**src/rtl/fsm_q2_onehot_state.sv**
```systemverilog
// ============================================================================
// fsm_q2_onehot_state : registered one-hot A-F FSM with Moore z, illegal-state
// recovery, debug state load and D-entry counter.            Revision: 1.0
// ============================================================================
`default_nettype none

module fsm_q2_onehot_state #(
   parameter int CNT_W = 8
) (
   input  logic             clk,
   input  logic             resetn,
   input  logic             w,
   input  logic             ld,
   input  logic [5:0]       ld_state,
   output logic [5:0]       y,
   output logic             z,
   output logic             err,
   output logic [CNT_W-1:0] d_cnt
);

   typedef enum logic [5:0] {
      ST_A = 6'b000001,
      ST_B = 6'b000010,
      ST_C = 6'b000100,
      ST_D = 6'b001000,
      ST_E = 6'b010000,
      ST_F = 6'b100000
   } state_t;

   state_t           state;
   state_t           state_nxt;
   logic             err_nxt;
   logic [CNT_W-1:0] cnt_nxt;
   logic             legal;

   assign legal = $onehot(state);

   always_ff @(posedge clk) begin
      if (!resetn) begin
         state <= ST_A;
         err   <= 1'b0;
         d_cnt <= '0;
      end else begin
         state <= state_nxt;
         err   <= err_nxt;
         d_cnt <= cnt_nxt;
      end
   end

   // Load beats recovery, recovery beats the normal transition table.
   always_comb begin
      state_nxt = state;
      err_nxt   = err;
      cnt_nxt   = d_cnt;
      if (ld) begin
         state_nxt = state_t'(ld_state);
      end else if (!legal) begin
         state_nxt = ST_A;
         err_nxt   = 1'b1;
      end else begin
         case (state)
            ST_A:    state_nxt = w ? ST_B : ST_A;
            ST_B:    state_nxt = w ? ST_C : ST_D;
            ST_C:    state_nxt = w ? ST_E : ST_D;
            ST_D:    state_nxt = w ? ST_F : ST_A;
            ST_E:    state_nxt = w ? ST_E : ST_D;
            ST_F:    state_nxt = w ? ST_C : ST_D;
            default: state_nxt = ST_A;
         endcase
         // D has no self-loop, so landing in D is always a fresh entry.
         if (state_nxt == ST_D) begin
            cnt_nxt = d_cnt + {{(CNT_W-1){1'b0}}, 1'b1};
         end
      end
   end

   assign y = state;
   assign z = (state[4] | state[5]) & legal;

endmodule

`default_nettype wire

```
**config.mk**
```make
export PLATFORM = ihp-sg13g2
export DESIGN_NAME = fsm_q2_onehot_state
export DESIGN_NICKNAME = d
export VERILOG_FILES = /design/src/rtl/fsm_q2_onehot_state.sv
export SDC_FILE = /design/constraint.sdc
export NUM_CORES = 1
export LEC_CHECK = 0
export BUFFER_PORTS_ARGS = -buffer_cell sg13g2_buf_4
export CORE_AREA = 17 17 80 83
export CTS_BUF_LIST = sg13g2_buf_8 sg13g2_buf_16
export DETAILED_ROUTE_END_ITERATION = 10
export DIE_AREA = 0 0 97 100
export PLACE_DENSITY = 0.66
export RECOVER_POWER = 100
export SLEW_MARGIN = 20
export SYNTH_ARGS = -nofsm -noshare
export SYNTH_HDL_FRONTEND = slang
export SYNTH_SLANG_ARGS = --single-unit
```
**constraint.sdc**
```tcl
create_clock -name clk -period 1.2 [get_ports clk]
set_input_delay 0.12 -clock clk [delete_from_list [all_inputs] [get_ports clk]]
set_output_delay 0.12 -clock clk [all_outputs]
set_load 0.02 [all_outputs]
```
==> results of run 1 <==
==> through the flow <==
stage                     util [%]  instance area, um2  setup WS, ps
after floorplan                  -                1740           215
after global placement        55.0                2080           140
after detailed placement      55.0                2080           130
after CTS                     58.3                2200          39.5
after global routing          55.4                2090          14.7
final                         55.4                2090           120
==> worst min-delay path by stage <==
stage | to | slack [ps] | cells after the start
5_1_grt | y[3]$_SDFF_PN0_ | 170 | 3
3_3_place_gp | err$_SDFFE_PN0P_ | 290 | 2
3_5_place_dp | err$_SDFFE_PN0P_ | 290 | 2
4_1_cts | y[3]$_SDFF_PN0_ | 160 | 3
6_report | y[3]$_SDFF_PN0_ | 170 | 3
2_1_floorplan | y[3]$_SDFF_PN0_ | 230 | 2
==> per-layer routing <==
metal	up-vias	global-route usage (%)	routed length (um)
Metal5	-	0	0
Metal2	332	12.9	1690
Metal1	441	-	-
Metal3	4	8.47	1370
Metal4	0	0	21
==> tightest hold or removal path: stages <==
cell and delay, ps:
buf_4 60, nand2_1 30, a21oi_1 50
==> cells in the final DEF (no fill, tap or decap), drive strengths merged <==
| master | count |
|---|---|
| nand4 | 5 |
| a21o | 2 |
| mux2 | 8 |
| nor4 | 1 |
| a22oi | 2 |
| o21ai | 4 |
| dfrbpq | 15 |
| nand2 | 6 |
| a21oi | 10 |
| buf | 36 |
| tiehi | 15 |
| nor2 | 11 |
| and3 | 2 |
| or3 | 1 |
| xnor2 | 1 |
| nand2b | 2 |
| and2 | 11 |
| nand3 | 2 |
| or2 | 3 |
| nor3 | 2 |
| inv | 3 |
| xor2 | 2 |
| nor2b | 4 |
==> flip-flops by register name (all words and copies together), names as in the netlist <==
signal and cells:
err 1, y 6, d_cnt 8
==> area by class of cell <==
| cell class | count | area [um2] | area share (%) |
|---|---|---|---|
| clock buffer | 5 | 118 | 5.64 |
| clock inverter | 1 | 5.44 | 0.260 |
| inverter | 2 | 10.9 | 0.521 |
| multi-input combinational | 79 | 822 | 39.3 |
| sequential | 15 | 735 | 35.2 |
| tie | 15 | 109 | 5.21 |
| timing repair buffer | 31 | 290 | 13.9 |
==> cell families (layout without fill, tap and decap cells) <==
| kind of cell | after synthesis | in the layout | synth area share, % |
|---|---|---|---|
| AO/OA/AOI/OAI | 18 | 18 | 10.6 |
| XOR/XNOR | 3 | 3 | 2.66 |
| buffers and inverters | 7 | 39 | 4.77 |
| flip-flops | 15 | 15 | 44.9 |
| multiplexers | 8 | 8 | 8.87 |
| other | 1 | 15 | 0.443 |
| AND/OR/NAND/NOR | 50 | 50 | 27.7 |
==> power by group <==
part / switching (W) / internal [W]
logic: 0.0000626 / 0.0000448
registers: 0.00000874 / 0.000693
clock network: 0.000147 / 0.000308
total: 0.000218 / 0.00105
==> timing repair <==
item / 4_1_cts / 5_1_grt
endpoints found under the setup margin: 0 / 1
resized for setup: 0 / 1
hold buffers: 0 / 0
==> flow_metrics.env, run 1 <==
export IMPL_cp_top_family="simple AND/OR/NAND/NOR gates"
export IMPL_synth_seq_cells=15
export IMPL_synth_seq_area_share_pct=44.9
export IMPL_critical_path_startpoint="y[5]$_SDFF_PN0_"
export IMPL_cp_depth=5
export IMPL_crit_slowest_cell="dfrbpq_1"
export IMPL_grt_pass1_vias=843
export IMPL_fp_dieW_um=97
export IMPL_hold_ws_ps=166
export IMPL_detail_route_wl_per_cell_um=20.8
export IMPL_n_fill_cell=219
export IMPL_crit_arrival_ps=960
export IMPL_cpPeakStageDelay_ps=190
export IMPL_rr_worst_depth=5
export IMPL_yosys_area_top_type="dfrbpq_1"
export IMPL_place_gp_congestion=0.475
export IMPL_h_tree_depth=2
export IMPL_grt_ovfl_total=0
export IMPL_path_clk_slew_ps=20
export IMPL_clock_sinks=15
export IMPL_synth_area_leaders="dfrbpq_1, mux2_1, and2_1, a21oi_1, nor2_1"
export IMPL_hp_class="input pin to flip-flop"
export IMPL_cts_root_buf="buf_8"
export IMPL_design_power_total_w=0.00126
export IMPL_tightest_slew_ps=214
export IMPL_rsz0062_at_grt="false"
export IMPL_critical_path_max_fanout=4
export IMPL_end_kind="output port"
export IMPL_synth_most_common_cell="dfrbpq_1"
export IMPL_finalMaxSlewViolations=0
export IMPL_grt_max_degree=9
export IMPL_timing_final_crit_share_pct=90.0
export IMPL_synth_distinct_cells=26
export IMPL_vias=777
export IMPL_hold_viol_final=0
export IMPL_drv_cap=0
export IMPL_viasPerCell=5.25
export IMPL_place_hpwl_mm=2.44
export IMPL_maxSlewHeadroom_pct=91.5
export IMPL_rows=16
export IMPL_grt_first_pass_wirelength_mm=5.19
export IMPL_area_delta_synth_final_pct=27.7
export IMPL_synth_cells=102
export IMPL_nets=159
export IMPL_period_minus_slack_ps=1080
export IMPL_reg2reg_slack_ps=120
export IMPL_leakage_nw=115
export IMPL_ys_warn_count=1
export IMPL_drive_gt1_share_pct=11.5
export IMPL_critPathLaunchType="flip-flop"
export IMPL_power_density_mw_per_mm2=605
export IMPL_ios=26
export IMPL_finClkSkew_ps=2.34
export IMPL_antenna_cells=0
export IMPL_ys_dominant_reg_cell="dfrbpq_1"
export IMPL_synth_area_mm2=0.00164
export IMPL_core_area_mm2=0.00377
export IMPL_drc=0
export IMPL_wl_mm=3.08
export IMPL_crit_chain="or2_1, nand2b_1, a21oi_2, nor2b_1, buf_1"
export IMPL_die_area_mm2=0.00970
export IMPL_taps=0
export IMPL_grt_use_total_pct=5.18
export IMPL_postSynthAreaPerCell_um2=16.0
export IMPL_clock_latency_ps=140
export IMPL_worstSetupEndpoint="z"
export IMPL_hp_start="ld_state[3]"
export IMPL_run_status="finished clean"
export IMPL_peakVddDrop_v=0.00332
export IMPL_die_h_um=100
export IMPL_layoutNonFillerInstCount=148
export IMPL_antenna_found_initial=0
export IMPL_first_pass_iters=4
export IMPL_netlist_top_cells_count="dfrbpq_1, and2_1, nor2_1, a21oi_1, mux2_1"
export IMPL_timing_rr_start="y[4]$_SDFF_PN0_"
export IMPL_tns_ps=0
export IMPL_max_freq_ghz=0.926
export IMPL_port_buffers=25
export IMPL_finalSetupViolCount=0
export IMPL_drtIter0Drc=79
export IMPL_dpl_cell_count=142
export IMPL_crit_type="flip-flop to output port"
export IMPL_r2r_end="d_cnt[0]$_SDFFE_PN0P_"
export IMPL_postCtsSetupRepairBufs=0
export IMPL_synth_top_cell_area_share_pct=44.9
export IMPL_ant_nets=0
export IMPL_clk_path_buf_depth=2
export IMPL_crit_required_ps=1080
export IMPL_crit_buf_inv=1
export IMPL_drv_fanout=0
export IMPL_cts_tree="done"
export IMPL_cts_buffers=5
export IMPL_start_util_pct=43.4
Power figures use the tool's default switching activity.
==> run 2, diff against run 1 <==
--- a/config.mk
+++ b/config.mk
@@ -10,7 +10,7 @@
 export CTS_BUF_LIST = sg13g2_buf_8 sg13g2_buf_16
 export DETAILED_ROUTE_END_ITERATION = 10
 export DIE_AREA = 0 0 97 100
-export PLACE_DENSITY = 0.66
+export PLACE_DENSITY = 0.68
 export RECOVER_POWER = 100
 export SLEW_MARGIN = 20
 export SYNTH_ARGS = -nofsm -noshare
==> constraint.sdc (replaced) <==
create_clock -name clk -period 0.9 [get_ports clk]
set_input_delay 0.09 -clock clk [delete_from_list [all_inputs] [get_ports clk]]
set_output_delay 0.09 -clock clk [all_outputs]
set_load 0.02 [all_outputs]
==> flow_metrics.env, run 2 (synthesis gave the netlist of run 1 again) <==
export IMPL_detail_route_wl_per_cell_um=20.9
export IMPL_first_pass_iters=4
export IMPL_crit_arrival_ps=880
export IMPL_drv_fanout=0
export IMPL_final_cell_mix="buf_1, buf_4, tiehi"
export IMPL_violations="setup timing"
export IMPL_area_delta_synth_final_pct=48.8
export IMPL_grt_pass1_vias=925
export IMPL_drc=0
export IMPL_dpl_cell_count=160
export IMPL_min_to="y[3]$_SDFF_PN0_"
export IMPL_rows=16
export IMPL_tightest_slew_ps=166
export IMPL_netSwitchingPower_w=0.000321
export IMPL_clock_sinks=15
export IMPL_period_minus_slack_ps=968
export IMPL_seqCellArea_um2=748
export IMPL_largest_register_ffs=8
export IMPL_path_clk_slew_ps=20
export IMPL_worst_slack_ps=-67.6
export IMPL_rr_worst_depth=5
export IMPL_whs_path_depth=3
export IMPL_tns_ps=-426
export IMPL_place_hpwl_mm=2.69
export IMPL_peakVddDrop_v=0.00886
export IMPL_post_route_util_pct=64.5
export IMPL_hold_viol_final=0
export IMPL_dpl_worst_slack_ps=-45.6
export IMPL_h_tree_depth=2
export IMPL_grt_ovfl_total=0
export IMPL_wl_mm=3.57
export IMPL_cts_buffers=5
export IMPL_p_seq_share_pct=53.1
export IMPL_critPathLaunchType="flip-flop"
export IMPL_layoutNonFillerInstCount=171
export IMPL_finalSetupViolCount=10
export IMPL_r2r_end="d_cnt[4]$_SDFFE_PN0P_"
export IMPL_finClkSkew_ps=4.62
export IMPL_clk_path_buf_depth=2
export IMPL_leakage_nw=99.1
export IMPL_start_util_pct=43.4
export IMPL_nets=180
export IMPL_clock_latency_ps=140
export IMPL_grt_use_total_pct=5.68
export IMPL_maxSlewHeadroom_pct=93.4
export IMPL_hp_start="ld_state[3]"
export IMPL_taps=0
export IMPL_viasPerCell=5.22
export IMPL_antenna_found_initial=0
export IMPL_grt_max_degree=9
export IMPL_power_density_mw_per_mm2=725
export IMPL_crit_type="flip-flop to output port"
export IMPL_die_h_um=100
export IMPL_ant_nets=0
export IMPL_drive_gt1_share_pct=28.1
export IMPL_die_area_mm2=0.00970
export IMPL_vias=893
export IMPL_grt_first_pass_wirelength_mm=5.63
export IMPL_reg2reg_slack_ps=-70
export IMPL_netSwitchingFraction_pct=18.2
export IMPL_design_power_total_w=0.00176
export IMPL_timing_final_crit_share_pct=108
export IMPL_multi_input_area_um2=876
export IMPL_core_area_mm2=0.00377
export IMPL_drv_cap=0
export IMPL_finalMaxSlewViolations=0
export IMPL_port_buffers=25
export IMPL_run_status="finished with violations"
export IMPL_largest_register="d_cnt"
export IMPL_p_int_w=0.00144
export IMPL_final_common_cell="buf_1"
export IMPL_place_gp_congestion=0.465
export IMPL_cts_root_buf="buf_8"
export IMPL_critical_path_max_fanout=3
export IMPL_fp_dieW_um=97
export IMPL_hp_class="input pin to flip-flop"
export IMPL_clkPwrFrac_pct=35.4
export IMPL_crit_required_ps=810
export IMPL_timing_rr_start="y[0]$_SDFF_PN1_"
export IMPL_max_freq_ghz=1.03
export IMPL_drtIter0Drc=42
export IMPL_ios=26
export IMPL_end_kind="output port"
export IMPL_power_frac_comb_pct=11.4
export IMPL_n_fill_cell=207
export IMPL_cts_tree="done"
export IMPL_rsz0062_at_grt="true"
export IMPL_antenna_cells=0
## run 2: cell types whose count changed in the layout (fill, tap and decap cells not counted), sizes merged
cell,before,now
inv,3,5
buf,36,57
## run 2: worst max-delay path by stage
stage                          from                    end  depth (start not counted)
detailed placement  y[1]$_SDFF_PN0_  d_cnt[4]$_SDFFE_PN0P_                          5
floorplan           y[0]$_SDFF_PN1_  d_cnt[4]$_SDFFE_PN0P_                          4
finish              y[5]$_SDFF_PN0_                      z                          5
global route        y[2]$_SDFF_PN0_                      z                          5
global placement    y[1]$_SDFF_PN0_  d_cnt[1]$_SDFFE_PN0P_                          5
CTS                 y[2]$_SDFF_PN0_                      z                          5
## run 2: cell type report
cell class / instances / share of cell area [%]
clock buffer: 5 / 4.84
clock inverter: 3 / 0.671
inverter: 2 / 0.447
multi-input combinational: 79 / 36.0
sequential: 15 / 30.7
tie: 15 / 4.47
timing repair buffer: 52 / 22.9
## run 2: what timing repair did
item / CTS / global route
hold buffers: 0 / 0
pin swaps: 4 / 4
cloned: 0 / 0
setup buffers: 5 / 6
setup endpoints to repair: 9 / 16
resized for setup: 4 / 10
## run 2: power by group through the flow
stage / clock (W) / combinational (W) / sequential, W
after floorplan: 0 / 0.0000866 / 0.000958
after global placement: 0 / 0.000181 / 0.000944
after detailed placement: 0 / 0.000183 / 0.000945
after CTS: 0.000640 / 0.000196 / 0.000938
after global routing: 0.000670 / 0.000222 / 0.000939
final: 0.000625 / 0.000202 / 0.000938
## run 2: stage by stage
step / area (um2) / hold WS (ps)
floorplan: 1760 / 205
global placement: 2260 / 287
detailed placement: 2260 / 299
CTS: 2460 / 149
global route: 2430 / 155
finish: 2430 / 149
## run 2: routing by layer
layer | vias up | GRT usage (%) | wire length [um]
Metal1 | 484 | - | -
Metal4 | 0 | 0 | 85
Metal5 | - | 0 | 0
Metal3 | 19 | 9.00 | 1490
Metal2 | 390 | 14.5 | 2000
## run 2: worst max-delay path: stages (launching register included)
cell and delay, ps:
dfrbpq_2 190, or2_1 120, nand2b_2 140, a21oi_2 90, nor2b_2 120, buf_8 80
==> run 3, diff against run 2 <==
==> constraint.sdc (replaced) <==
create_clock -name clk -period 0.8 [get_ports clk]
set_input_delay 0.08 -clock clk [delete_from_list [all_inputs] [get_ports clk]]
set_output_delay 0.08 -clock clk [all_outputs]
set_load 0.02 [all_outputs]
==> flow_metrics.env, run 3 (synthesis gave the netlist of run 1 again) <==
export IMPL_grt_first_pass_wirelength_mm=6.00
export IMPL_timing_rr_start="y[4]$_SDFF_PN0_"
export IMPL_path_clk_slew_ps=20
export IMPL_viasPerCell=5.17
export IMPL_cts_root_buf="buf_8"
export IMPL_placed_cell_area_mm2=0.00231
export IMPL_taps=0
export IMPL_place_gp_congestion=0.464
export IMPL_largest_register="d_cnt"
export IMPL_design_power_total_w=0.00199
export IMPL_drv_fanout=0
export IMPL_r2r_end="d_cnt[0]$_SDFFE_PN0P_"
export IMPL_fp_dieW_um=97
export IMPL_final_common_cell="buf_1"
export IMPL_grt_ovfl_total=0
export IMPL_final_cell_mix="buf_1, tiehi, buf_4"
export IMPL_h_tree_depth=2
export IMPL_end_kind="output port"
export IMPL_cts_buffers=5
export IMPL_run_status="finished with violations"
export IMPL_hp_class="input pin to flip-flop"
export IMPL_antenna_found_initial=0
export IMPL_cpPeakStageDelay_ps=190
export IMPL_period_minus_slack_ps=1000
export IMPL_rsz0062_at_grt="true"
export IMPL_cts_tree="done"
export IMPL_drv_cap=0
export IMPL_ios=26
export IMPL_finalMaxSlewViolations=0
export IMPL_worstSetupEndpoint="z"
export IMPL_grt_max_degree=9
export IMPL_worst_slack_ps=-201
export IMPL_vias=921
export IMPL_layoutNonFillerInstCount=178
export IMPL_detail_route_wl_per_cell_um=20.7
export IMPL_finClkSkew_ps=4.84
export IMPL_critical_path_startpoint="y[4]$_SDFF_PN0_"
export IMPL_crit_chain="or2_1, nand2b_1, buf_2, a21oi_2, nor2b_2, buf_8"
export IMPL_crit_arrival_ps=920
export IMPL_maxSlewHeadroom_pct=93.0
export IMPL_dpl_cell_count=167
export IMPL_drtIter0Drc=59
export IMPL_largest_register_ffs=8
export IMPL_rr_worst_depth=6
export IMPL_peakVddDrop_v=0.00887
export IMPL_timing_final_crit_share_pct=125
export IMPL_start_util_pct=43.4
export IMPL_ant_nets=0
export IMPL_hold_viol_final=0
export IMPL_port_buffers=25
export IMPL_crit_type="flip-flop to output port"
export IMPL_nets=187
export IMPL_max_freq_ghz=0.999
export IMPL_clock_latency_ps=140
export IMPL_critical_path_max_fanout=3
export IMPL_wl_mm=3.69
export IMPL_grt_pass1_vias=940
export IMPL_violations="setup timing"
export IMPL_core_area_mm2=0.00377
export IMPL_postCtsHoldBufs=0
export IMPL_leakage_nw=95.8
export IMPL_area_delta_synth_final_pct=51.1
export IMPL_n_fill_cell=208
export IMPL_critPathLaunchType="flip-flop"
export IMPL_clock_sinks=15
export IMPL_die_area_mm2=0.00970
export IMPL_clk_path_buf_depth=2
export IMPL_drc=0
export IMPL_place_hpwl_mm=2.78
export IMPL_rows=16
export IMPL_first_pass_iters=4
export IMPL_power_density_mw_per_mm2=804
export IMPL_crit_required_ps=720
export IMPL_die_h_um=100
export IMPL_grt_use_total_pct=6.06
export IMPL_antenna_cells=0
export IMPL_crit_slowest_cell="dfrbpq_2"
export IMPL_finalSetupViolCount=16
export IMPL_post_route_cell_area_mm2=0.00247
export IMPL_tightest_slew_ps=174
export IMPL_reg2reg_slack_ps=-190
export IMPL_drive_gt1_share_pct=25.8
-- run 3: cell types whose count changed in the layout (fill, tap and decap cells not counted), sizes merged --
cell / before / now
buf: 57 / 64
-- run 3: area by class of cell --
| class | instances | area, um2 | share of cell area (%) |
|---|---|---|---|
| clock buffer | 5 | 118 | 4.77 |
| clock inverter | 3 | 16.3 | 0.660 |
| inverter | 2 | 10.9 | 0.440 |
| multi-input combinational | 79 | 884 | 35.7 |
| sequential | 15 | 749 | 30.3 |
| tie | 15 | 109 | 4.40 |
| timing repair buffer | 59 | 586 | 23.7 |
-- run 3: critical path, delay by kind of cell (launching register included) --
family,cells,cell delay (ps)
compound gates,1,80
buf+inv,2,170
flops,1,190
simple gates,3,340
-- run 3: per-stage QoR --
| stage | util (%) | setup slack [ps] | setup TNS, ps | hold slack, ps |
|---|---|---|---|---|
| after floorplan | - | -120 | -930 | 195 |
| after global placement | 61.3 | -115 | -1130 | 257 |
| after detailed placement | 61.3 | -126 | -1270 | 259 |
| after CTS | 67.6 | -207 | -1830 | 118 |
| after global routing | 65.5 | -271 | -2930 | 115 |
| final | 65.5 | -201 | -1850 | 121 |
-- run 3: what timing repair did --
action,4_1_cts,5_1_grt
gates resized for setup,13,3
pin swaps,11,5
endpoints found under the setup margin,16,16
setup buffers,5,1
-- run 3: worst min-delay path by stage --
stage,from,end,slack (ps),cells past startpoint
2_1_floorplan,ld_state[3],y[3]$_SDFF_PN0_,190,2
4_1_cts,resetn,y[2]$_SDFF_PN0_,120,2
3_5_place_dp,resetn,y[4]$_SDFF_PN0_,260,2
3_3_place_gp,resetn,y[4]$_SDFF_PN0_,260,2
5_1_grt,resetn,y[4]$_SDFF_PN0_,110,2
6_report,resetn,y[4]$_SDFF_PN0_,120,2
-- run 3: metal layers --
| layer | vias up | global-route usage [%] | routed length, um |
|---|---|---|---|
| Metal1 | 499 | - | - |
| Metal2 | 406 | 17.4 | 2140 |
| Metal3 | 16 | 8.05 | 1430 |
| Metal4 | 0 | 0.266 | 112 |
| Metal5 | - | 0 | 0 |
-- run 3: report_power, final --
part	switching (W)	internal [W]	total [W]
clock network	0.000227	0.000470	0.000697
registers	0.00000843	0.00105	0.00105
logic	0.000126	0.000112	0.000238
total	0.000361	0.00163	0.00199
